--- src/rtl/uart_pkg.sv ---
// Shared UART definitions: FSM state encoding and default bit timing, reused by TX and RX.
// StParity is only reached when UART_TX_DRAIN_PARITY_EN is defined.
package uart_pkg;

  localparam int unsigned ClksPerBitDefault = 868;

  typedef enum logic [2:0] {
    StIdle   = 3'd0,
    StFetch  = 3'd1,
    StStart  = 3'd2,
    StData   = 3'd3,
    StParity = 3'd4,
    StStop   = 3'd5
  } tx_state_e;

endpackage

--- src/rtl/baud_tick_gen.sv ---
// Bit-period counter: runs 0..CLKS_PER_BIT-1 while enabled, pulses tickOut on the last count.
// clearIn restarts the count so every state starts a fresh bit period.
module baud_tick_gen
  import uart_pkg::*;
#(
  parameter int unsigned CLKS_PER_BIT = ClksPerBitDefault
) (
  input  logic clkIn,
  input  logic rstIn,
  input  logic clearIn,
  input  logic enableIn,
  output logic tickOut
);

  localparam int unsigned CntW = $clog2(CLKS_PER_BIT);

  logic [CntW-1:0] cnt_q, cnt_d;

  assign tickOut = enableIn && (cnt_q == CntW'(CLKS_PER_BIT - 1));

  always_comb begin
    cnt_d = cnt_q;
    if (clearIn) begin
      cnt_d = '0;
    end else if (enableIn) begin
      cnt_d = tickOut ? '0 : cnt_q + 1'b1;
    end
  end

  always_ff @(posedge clkIn) begin
    if (rstIn) begin
      cnt_q <= '0;
    end else begin
      cnt_q <= cnt_d;
    end
  end

endmodule

--- src/rtl/uart_tx_drain.sv ---
// UART transmitter that drains an upstream sync FIFO one character at a time (8N1 style).
// Define UART_TX_DRAIN_PARITY_EN to insert an even-parity bit between DATA and STOP.
module uart_tx_drain
  import uart_pkg::*;
#(
  parameter int unsigned DATA_WIDTH   = 8,
  parameter int unsigned CLKS_PER_BIT = ClksPerBitDefault
) (
  input  logic                  clkIn,
  input  logic                  rstIn,
  input  logic                  fifoEmptyIn,
  output logic                  fifoRdEnOut,
  input  logic [DATA_WIDTH-1:0] fifoDataIn,
  output logic                  txOut,
  output logic                  busyOut
);

  localparam int unsigned BitW = (DATA_WIDTH > 1) ? $clog2(DATA_WIDTH) : 1;
  localparam logic [BitW-1:0] BitLast = BitW'(DATA_WIDTH - 1);

  tx_state_e             state_q, state_d;
  logic [DATA_WIDTH-1:0] shift_q, shift_d;
  logic [BitW-1:0]       bit_q, bit_d;
  logic                  tx_q, tx_d;
  logic                  baud_en, baud_clr, baud_tick;
`ifdef UART_TX_DRAIN_PARITY_EN
  logic                  parity_q, parity_d;
`endif

  // Gated by reset so no pop can escape while the FSM is being forced to IDLE.
  assign fifoRdEnOut = (state_q == StIdle) && !fifoEmptyIn && !rstIn;
  assign busyOut     = (state_q != StIdle);
  assign txOut       = tx_q;
  assign baud_clr    = (state_d != state_q);

  baud_tick_gen #(
    .CLKS_PER_BIT(CLKS_PER_BIT)
  ) u_baud (
    .clkIn   (clkIn),
    .rstIn   (rstIn),
    .clearIn (baud_clr),
    .enableIn(baud_en),
    .tickOut (baud_tick)
  );

  // tx_d follows the current state, so the line lags the FSM by one cycle uniformly.
  always_comb begin
    state_d = state_q;
    shift_d = shift_q;
    bit_d   = bit_q;
    tx_d    = 1'b1;
    baud_en = 1'b0;
`ifdef UART_TX_DRAIN_PARITY_EN
    parity_d = parity_q;
`endif
    case (state_q)
      StIdle: begin
        if (!fifoEmptyIn) begin
          state_d = StFetch;
        end
      end
      StFetch: begin
        shift_d = fifoDataIn;
        bit_d   = '0;
`ifdef UART_TX_DRAIN_PARITY_EN
        parity_d = ^fifoDataIn;
`endif
        state_d = StStart;
      end
      StStart: begin
        tx_d    = 1'b0;
        baud_en = 1'b1;
        if (baud_tick) begin
          state_d = StData;
        end
      end
      StData: begin
        tx_d    = shift_q[0];
        baud_en = 1'b1;
        if (baud_tick) begin
          shift_d = shift_q >> 1;
          bit_d   = bit_q + 1'b1;
          if (bit_q == BitLast) begin
            bit_d = '0;
`ifdef UART_TX_DRAIN_PARITY_EN
            state_d = StParity;
`else
            state_d = StStop;
`endif
          end
        end
      end
`ifdef UART_TX_DRAIN_PARITY_EN
      StParity: begin
        tx_d    = parity_q;
        baud_en = 1'b1;
        if (baud_tick) begin
          state_d = StStop;
        end
      end
`endif
      StStop: begin
        tx_d    = 1'b1;
        baud_en = 1'b1;
        if (baud_tick) begin
          state_d = StIdle;
        end
      end
      default: begin
        state_d = StIdle;
      end
    endcase
  end

  always_ff @(posedge clkIn) begin
    if (rstIn) begin
      state_q <= StIdle;
      shift_q <= '0;
      bit_q   <= '0;
      tx_q    <= 1'b1;
`ifdef UART_TX_DRAIN_PARITY_EN
      parity_q <= 1'b0;
`endif
    end else begin
      state_q <= state_d;
      shift_q <= shift_d;
      bit_q   <= bit_d;
      tx_q    <= tx_d;
`ifdef UART_TX_DRAIN_PARITY_EN
      parity_q <= parity_d;
`endif
    end
  end

endmodule

--- config.mk ---
export PLATFORM = asap7
export DESIGN_NAME = uart_tx_drain
export DESIGN_NICKNAME = d
export VERILOG_FILES = /design/src/rtl/uart_pkg.sv /design/src/rtl/baud_tick_gen.sv /design/src/rtl/uart_tx_drain.sv
export SDC_FILE = /design/constraint.sdc
export NUM_CORES = 1
export LEC_CHECK = 0
export BUFFER_PORTS_ARGS = -buffer_cell BUFx2_ASAP7_75t_R
export CAP_MARGIN = 0
export CORE_ASPECT_RATIO = 1.1
export CORE_MARGIN = 1
export CORE_UTILIZATION = 53
export CORNER = TC
export DETAILED_ROUTE_END_ITERATION = 12
export PLACE_DENSITY_LB_ADDON = 0.08
export SETUP_SLACK_MARGIN = 10.0
export SKIP_CTS_REPAIR_TIMING = 1
export SYNTH_ARGS = -nofsm -noshare
export SYNTH_HDL_FRONTEND = slang
export SYNTH_SLANG_ARGS = --single-unit
--- constraint.sdc ---
# times in ps, capacitances in fF
create_clock -name clkIn -period 250 [get_ports clkIn]
set_input_delay 12.5 -clock clkIn [delete_from_list [all_inputs] [get_ports clkIn]]
set_output_delay 12.5 -clock clkIn [all_outputs]
set_load 0.5 [all_outputs]
## After elaboration in Yosys (flattened, before gate mapping)

Cells that the tools add are included.

| operators by class | value |
|---|---|
| $add $sub $neg | 2 |
| eq/ne operators | 8 |
| muxes and demuxes | 14 |
| reductions and logical operators | 11 |

Operators with widths:

| operator | number |
|---|---|
| two-way mux 3 bit | 7 |
| one-hot mux 8 bit (2 select lines) | 1 |
| one-hot mux 3 bit (5 select lines) | 1 |
| adder 10 x 1 -> 10 bit (second input constant) | 1 |
| == test 10 bit (second input constant) | 1 |
| two-way mux 10 bit | 1 |
| two-way mux 8 bit | 1 |
| == test 3 x 2 -> 1 bit (second input constant) | 2 |
| == test 3 bit (second input constant) | 2 |
| one-hot mux 3 bit (2 select lines) | 1 |
| adder 3 x 1 -> 3 bit (second input constant) | 1 |
| == test 3 x 1 -> 1 bit (second input constant) | 1 |
| logical AND 1 bit | 3 |
| zero test 3 bit | 1 |
| inequality test 3 bit | 1 |
| nonzero test 3 bit | 1 |
| OR reduction 3 bit | 1 |
| zero test 1 bit | 2 |
| inequality test 2 x 1 -> 1 bit (second input constant) | 1 |
| one-hot mux 1 bit (2 select lines) | 1 |
| AND reduction 2 bit | 1 |
| nonzero test 2 bit | 1 |
| OR reduction 2 bit | 1 |
| two-way mux 1 bit | 1 |

| word-level totals | value |
|---|---|
| register bits | 25 |
| logic and storage cells | 40 |

## Logic depth before layout (Yosys ltp)

Gate-level depths: netlist of the first run.

| logic depth | value |
|---|---|
| depth after elaboration | 8 |
| gate-level depth with buffers | 7 |
| mapped depth without buffers | 5 |

## Cells and area by module

Synthesis of the first run repeated with hierarchy kept, for this count alone.

| second synthesis, totals | value |
|---|---|
| cells, all modules | 153 |
| area total of the unflattened synthesis | 19.945 µm² |

By module, submodules not included:

| module | instances | cells each | area each (µm²) | sequential area each (µm²) |
|---|---|---|---|---|
| uart_tx_drain | 1 | 103 | 12.947 | 4.374 |
| baud_tick_gen | 1 | 50 | 6.998 | 2.916 |

## Least setup slack after synthesis of the first run

Ideal clock, no wire load.

| path | value |
|---|---|
| path type | reg2reg |
| from | reg state_q[0] |
| to | reg u_baud.cnt_q[7] |
| setup time | 20.5 ps |
| arrival | 231.3 ps |
| data required time | 229.5 ps |
| setup slack | -1.8 ps |
| cell stages (with the launch flop) | 6 |
| path buffers | 0 |
| period minus slack after synthesis | 251.8 ps |
| cells stage by stage | DFFHQNx1 INVx1 AND3x1 OA21x2 OA211x2 AND4x2 |

| on the way | value |
|---|---|
| word-level cells in the longest chain between the ends | 8 |
| elaborated cells between the ends (all ways) | 17 |
| classes of those cells | 5 x eq/ne; 8 x mux; 4 x reduce/logical |

RTL lines:

| item | line | text |
|---|---|---|
| start: declaration | uart_tx_drain.sv:21 | `tx_state_e state_q, state_d;` |
| start signal: assignment | uart_tx_drain.sv:117 | `state_q <= StIdle;` |
| start signal: assignment | uart_tx_drain.sv:125 | `state_q <= state_d;` |
| == test 3 bit / == test 3 x 2 -> 1 bit (equally long branches) | uart_tx_drain.sv:56 | `case (state_q)` |
| OR reduction 3 bit (no line) | - |  |
| two-way mux 1 bit | uart_tx_drain.sv:56 |  |
| logical AND 1 bit | baud_tick_gen.sv:19 | `assign tickOut = enableIn && (cnt_q == CntW'(CLKS_PER_BIT - 1));` |
| two-way mux 3 bit (on tied branches) | uart_tx_drain.sv:105, uart_tx_drain.sv:73, uart_tx_drain.sv:80 |  |
| one-hot mux 3 bit (5 select lines) | uart_tx_drain.sv:56 |  |
| inequality test 3 bit | uart_tx_drain.sv:34 | `assign baud_clr = (state_d != state_q);` |
| OR reduction 2 bit (no line) | - |  |
| end signal: assignment | baud_tick_gen.sv:34 | `cnt_q <= cnt_d;` |
| end: declaration | baud_tick_gen.sv:17 | `logic [CntW-1:0] cnt_q, cnt_d;` |

Parallel ways exist; a longest one is shown, timed or not.
A chain may end at the register's enable or synchronous reset.

## Worst setup path in the final report of the first run

| path | value |
|---|---|
| from | reg u_baud.cnt_q[6] |
| to | reg u_baud.cnt_q[9] |

| on the way | value |
|---|---|
| word-level cells in the longest chain between the ends | 6 |
| elaborated cells between the ends (all ways) | 10 |
| classes of those cells | 1 x add/sub; 2 x eq/ne; 5 x mux; 2 x reduce/logical |

RTL lines:

| item | line |
|---|---|
| == test 10 bit | baud_tick_gen.sv:19 |
| logical AND 1 bit | baud_tick_gen.sv:19 |
| two-way mux 3 bit (on tied branches) | uart_tx_drain.sv:105, uart_tx_drain.sv:73, uart_tx_drain.sv:80 |
| one-hot mux 3 bit (5 select lines) | uart_tx_drain.sv:56 |
| inequality test 3 bit | uart_tx_drain.sv:34 |
| OR reduction 2 bit (no line) | - |

Parallel ways exist; a longest one is shown, timed or not.

==> results of run 1 <==
==> through the flow <==
stage                     cells  setup slack [ps]  utilization, %
after floorplan             164              8.47               -
after detailed placement    237              2.46            63.5
after CTS                   241            0.0131            64.2
after global placement      237              3.23            63.5
after global routing        250            0.0320            67.2
final                       250              5.88            67.2
==> flip-flops by register name, indices dropped and copies added, names as in the netlist <==
| register | count |
|---|---|
| txOut | 1 |
| state_q | 3 |
| bit_q | 3 |
| u_baud.cnt_q | 10 |
| shift_q | 8 |
==> worst max-delay path by stage <==
stage / end / slack [ps] / cells past startpoint
after detailed placement: u_baud.cnt_q[7] / 2 / 5
after floorplan: u_baud.cnt_q[9] / 8 / 5
final: u_baud.cnt_q[9] / 6 / 5
after global placement: u_baud.cnt_q[7] / 3 / 5
after CTS: u_baud.cnt_q[7] / 0.01 / 5
after global routing: u_baud.cnt_q[9] / 0.03 / 5
==> critical path: stages, from the launching register on <==
cell      delay [ps]
DFFHQNx1          67
OR2x2             32
OR5x1             47
OA31x2            28
OA211x2           46
AND3x2            23
==> layout by cell type, fill, tap and decap left out, types with 8 or more instances in the layout <==
| cell type | Yosys | layout |
|---|---|---|
| AND4x1 | 12 | 11 |
| BUFx3 | 2 | 22 |
| OA21x2 | 12 | 12 |
| OR2x2 | 9 | 9 |
| INVx1 | 14 | 13 |
| NAND2x1 | 13 | 12 |
| DFFHQNx1 | 25 | 23 |
| AOI211x1 | 8 | 8 |
| BUFx2 | 2 | 18 |
==> metal layers <==
| layer | routed length [um] | vias up | share of wire, % | global-route usage, % |
|---|---|---|---|---|
| M7 | 0 | - | 0 | 0 |
| M5 | 19 | 0 | 4.8 | 3.32 |
| M1 | - | 663 | - | - |
| M3 | 210 | 69 | 54 | 16.8 |
| M6 | 0 | 0 | 0 | 0 |
| M4 | 21 | 18 | 5.4 | 1.41 |
| M2 | 139 | 840 | 35 | 13.8 |
==> power by group <==
group	switching, uW	leakage [uW]	internal, uW
Clock	35.0	0.000273	16.4
Combinational	21.3	0.0196	21.7
Sequential	3.38	0.00562	124
Total	59.7	0.0255	162
==> kinds of logic after synthesis <==
family | after synthesis
compound gates | 39
flops | 25
simple gates | 71
xor+xnor | 8
buf+inv | 21
==> area by class of cell <==
cell class,count,area [um2],area share [%]
inverter,15,0.714,2.74
multi-input combinational,118,12.9,49.4
timing repair buffer,40,3.50,13.4
sequential,25,7.32,28.0
tap,48,1.40,5.36
clock buffer,4,0.292,1.12
==> results by group, run 1 <==
STA
  • Final hold violation count: 0
  • Sum Neg Setup Slack: 0 ps
  • Maximum clock rate: 4100 MHz
  • Rel. slew slack: 81.1%
  • Min Hold Slack: 1.50 ps
  • Final setup fails: 0
  • Final Cycle Share: a little under 100%
  • Measured slew at the worst slew-check pin: slightly above 60 ps
  • RSZ-0062 raised after global routing: true
  • Clock skew: between 5 and 6 ps
  • Max-slew violations: 0
  • Minimum clock period: roughly 240 ps

Clocking
  • Skew-Pair Late Insertion Delay: around 51 ps
  • H-tree depth: 1
  • CTS Root Cell: BUFx2
  • CTS Sinks: 25
  • Buffer depth of the longest clock path: 2
  • Clock-pin transition on the worst setup and hold timing paths: 43 ps
  • Total CTS buffers: 3
  • CTS tree: built

Worst setup path
  • Critical Path Sink Type: flop
  • Cells on worst reg2reg path: 5
  • CP max FO: 6
  • WP data arrival: 295 ps
  • Required time worst endpoint: between 300 and 400 ps
  • CP startpoint kind: flop
  • Worst r2r src: u_baud.cnt_q[6]
  • Reg-to-Reg End: u_baud.cnt_q[9]
  • Worst Setup SP: u_baud.cnt_q[6]
  • WS Path Type: reg -> reg
  • R2R setup slack: 6 ps

Cells and area
  • Final instance area: between 20 and 30 um2
  • Final #Nets: between 200 and 250
  • ANT cells: 0
  • Share of cells above drive strength 1: 48.5%
  • Layout area overhead: 22.6%
  • # fillers: between 200 and 250

Hold path
  • Hold Path Depth: 3
  • Min-delay src: rstIn
  • Hold WC Path Type: in -> reg
  • Worst Hold End: bit_q[0]

Logic synthesis
  • Syn Inst Count: between 150 and 200
  • Post-synthesis adder-cell area fraction: 0%
  • Top_reg_cell synth: DFFHQNx1
  • Count leader, synth: DFFHQNx1
  • Top post-synthesis cells by area: DFFHQNx1 (34%), AOI211x1 (6.6%), AND4x1 (5.7%)
  • Ys async rst share: 0%
  • Largest family of logic cells by synthesized area: simple AND/OR/NAND/NOR gates
  • Complex-gate fraction of the synthesized area: approximately 22%
  • Warnings from Yosys: 1
  • Post-synthesis simple-gate area fraction: a little under a third
  • Xor and xnor area share after synthesis: ~6%
  • Post-synth top area share: approximately a third
  • Top post-synthesis cells by count: DFFHQNx1 (25), INVx1 (14), NAND2x1 (13)
  • Seq/Total Area, Yosys: roughly 34%
  • Syn_area_per_cell: 0.130 um2
  • Netlist Area Pre-Place: about 21 um2
  • Leading area contributor after synthesis: DFFHQNx1
  • #FFs+latches synth: 25
  • Synth Net Count: between 150 and 200
  • Yosys cell types: 28

Floorplan
  • Die height: roughly 8.6 um
  • # rows: 24
  • Total die area: 69.6 um2
  • Top Ports: 14
  • Die width: a little over 8 um
  • Core Area: approximately 40 um2
  • Starting Density: 54.8%

Place
  • Port Buf Inserts: 13
  • HPWL after DPL: slightly above 300 um
  • Dpl cell area: approximately 25 um2
  • Routability congestion estimate: roughly 0.5

Drt
  • Final WL: between 300 and 400 um
  • Iteration-0 DRC count of the detailed router: 25
  • Vias per inst: 6.36
  • DR WL/cell: between 1.5 and 2 um
  • Via Count: 1590
  • Drt pass-1 iters: 2
  • ANT nets after route: 0
  • DRC: 0

Power
  • Static leakage: roughly 0.026 uW
  • Pwr Total: about 220 uW
  • Peak supply drop: about 1600 uV
  • Power Dens Cells: between 8000 and 9000 nW/um2

Outcome
  • Status: finished clean

Global routing
  • Gr ovfl total: 0
  • First-pass GRT wire length: 664 um
  • GRT Overall Usage: 7.32%
  • Largest net degree at the start of global routing: 14
  • Vias in the first global route: between 1500 and 2000

Job
  • Max-capacitance violation count: 0
No activity file was read; power rests on OpenSTA's default activity.
==> inputs of run 2 (changes only) <==
--- a/config.mk
+++ b/config.mk
@@ -13,6 +13,7 @@
 export CORNER = TC
 export DETAILED_ROUTE_END_ITERATION = 12
 export PLACE_DENSITY_LB_ADDON = 0.08
+export REMOVE_ABC_BUFFERS = 1
 export SETUP_SLACK_MARGIN = 10.0
 export SKIP_CTS_REPAIR_TIMING = 1
 export SYNTH_ARGS = -nofsm -noshare
==> run 2 against run 1 <==
  * Power up 0.96%
  * Fmax shrank 1.8%
  * Wire length increased by 1.5%
==> results by group, run 2 (synthesis results as in run 1) <==
Floorplan
  • Starting Density: 54.8% (unchanged)
  • # rows: 24 (unchanged)
  • Top Ports: 14 (unchanged)
  • Core Area: 38.8 um2 (unchanged)
  • Total die area: 69.6 um2 (unchanged)
  • Die height: 8.65 um (unchanged)
  • Die width: 8.04 um (unchanged)

Global routing
  • Vias in the first global route: 1525 (-4.0%)
  • Routing usage on M3: 15.4% (-1.3 points)
  • Gr ovfl total: 0 (unchanged)
  • Largest net degree at the start of global routing: 16 (+2)
  • M4 Usage GRT: 1.70% (+0.29 points)
  • GRT Overall Usage: 7.08% (-0.24 points)
  • First-pass GRT wire length: 651 um (-2.0%)
  • GR peak layer: M3
  • M2 usage in global routing: 15.0% (+1.2 points)

STA
  • Final Cycle Share: 99.4% (+1.7 points)
  • RSZ-0062 raised after global routing: true
  • Final hold violation count: 0 (unchanged)
  • Minimum clock period: 248 ps (+4.36 ps)
  • Min Hold Slack: 6.88 ps (+5.38 ps)
  • Final setup fails: 0 (unchanged)
  • Measured slew at the worst slew-check pin: 69.1 ps (+8.56 ps)
  • Max-slew violations: 0 (unchanged)
  • Clock skew: 4.55 ps (-1.13 ps)
  • Rel. slew slack: 78.4% (-2.7 points)
  • Maximum clock rate: 4020 MHz (-1.8%)

Clocking
  • Total CTS buffers: 3 (unchanged)
  • Skew-Pair Late Insertion Delay: 51 ps (about the same)
  • CTS Sinks: 25 (unchanged)
  • Buffer depth of the longest clock path: 2 (unchanged)
  • H-tree depth: 1 (unchanged)
  • CTS Root Cell: BUFx2
  • CTS tree: built
  • Clock-pin transition on the worst setup and hold timing paths: 44 ps (about the same)

Power
  • NetSw: 62.1 uW (+4.0%)
  • Reg power frac: 56.6% (-0.8 points)
  • Sw frac: 27.8% (+0.81 points)
  • Clk network pwr share: 23.8% (+0.6 points)
  • Power Dens Cells: 8490 nW/um2 (+0.12%)
  • Peak supply drop: 1990 uV (+27%)
  • Static leakage: 0.0260 uW (+2.0%)
  • Combinational Power Share: 19.6% (+0.2 points)
  • Internal power: 162 uW (-0.16%)

Worst setup path
  • WS Path Type: reg -> reg
  • Required time worst endpoint: 307 ps (+6 ps)
  • WP data arrival: 306 ps (+11 ps)
  • Delay of the slowest cell on the worst path: 67 ps (about the same)
  • CP top delay family: simple AND/OR/NAND/NOR gates
  • Critical Path Sink Type: flop
  • Worst Path Buf+Inv: 0 (unchanged)
  • CP max FO: 6 (unchanged)
  • Ordered cell list for the critical path: OR2x2 > OR5x1 > OA31x2 > OA211x2 > AND3x2
  • CP startpoint kind: flop
  • CP max-delay cell: DFFHQNx1

Drt
  • DR WL/cell: 1.59 um (+1.1%)
  • Drt pass-1 iters: 2 (unchanged)
  • Vias per inst: 6.44 (+1.3%)
  • ANT nets after route: 0 (unchanged)
  • DRC: 0 (unchanged)
  • Via Count: 1617 (+1.7%)
  • Final WL: 398 um (+1.5%)
  • Iteration-0 DRC count of the detailed router: 21 (-16%)

Place
  • HPWL after DPL: 308 um (-0.93%)
  • Port Buf Inserts: 13 (unchanged)
  • Routability congestion estimate: 0.490 (-0.20%)

Cells and area
  • Regs by FF count: u_baud.cnt_q x10, shift_q x8
  • Most flops, register: u_baud.cnt_q
  • Final #Nets: 215 (+0.47%)
  • Layout area overhead: 23.6%
  • Final Util: 67.8% (+0.56 points)
  • Max reg flops: 10 (unchanged)
  • Share of cells above drive strength 1: 48.8% (+0.25 points)
  • Most common cell after layout, fill and taps aside: DFFHQNx1
  • Commonest cells after routing, fill and taps aside: DFFHQNx1 (24), BUFx3 (22), BUFx2 (18)
  • ANT cells: 0 (unchanged)

Hold path
  • Hold WC Path Type: in -> reg

Outcome
  • Status: finished clean

Job
  • Max-capacitance violation count: 0 (unchanged)
[run 2: cell count changes in the layout (fill, tap and decap cells not counted)]
cell / change
BUFx6f: +2
BUFx4f: -1
DFFHQNx1: +1
DFFHQNx2: -1
INVx1: +1
INVx2: -1
NAND2x1: -1
NAND2x2: +1
OR3x1: -1
OR3x2: +1
[run 2: power groups by stage]
stage / Combinational [uW] / Sequential (uW) / Clock [uW]
finish: 43.8 / 127 / 53.3
global route: 45.7 / 127 / 55.9
CTS: 40.7 / 126 / 53.2
detailed placement: 40.6 / 132 / 0
global placement: 40.2 / 132 / 0
floorplan: 25.7 / 133 / 0
[run 2: layer usage]
| layer | vias up | wire, um |
|---|---|---|
| M2 | 875 | 151 |
| M1 | 665 | - |
| M6 | 0 | 0 |
| M4 | 9 | 29 |
| M3 | 68 | 210 |
| M7 | - | 0 |
| M5 | 0 | 6 |
[run 2: path summary, 6_finish.rpt]
path	from	endpoint	slack, ps	cells past startpoint
max	u_baud.cnt_q[5]	u_baud.cnt_q[6]	2	5
min	rstIn	bit_q[0]	7	4
max reg2reg	u_baud.cnt_q[5]	u_baud.cnt_q[6]	2	5
min reg2reg	shift_q[5]	shift_q[5]	57	1
[run 2: layout make-up]
class | instances | area (um2)
multi-input cells | 118 | 13.0
well taps | 48 | 1.40
flip-flops and latches | 25 | 7.30
clock buffers | 4 | 0.292
inverters | 15 | 0.700
repair buffers | 41 | 3.67
fillers | 203 | 12.5
[run 2: worst reg2reg max path: stages, from the launching register on]
cell and delay [ps]:
DFFHQNx1 67, OR2x2 31, OR5x1 56, OA31x2 29, OA211x2 47, AND3x2 26
[run 2: through the flow]
stage               TNS, ps  cell area [um2]  total power, uW  setup WS (ps)  std cells
global placement          0             25.1              172           3.90        241
detailed placement        0             25.1              172           1.17        241
global route          -13.0             26.3              228          -3.03        251
floorplan             -15.8             20.7              158          -6.26        158
CTS                   -4.88             25.4              220          -4.88        245
finish                    0             26.3              224           1.52        251
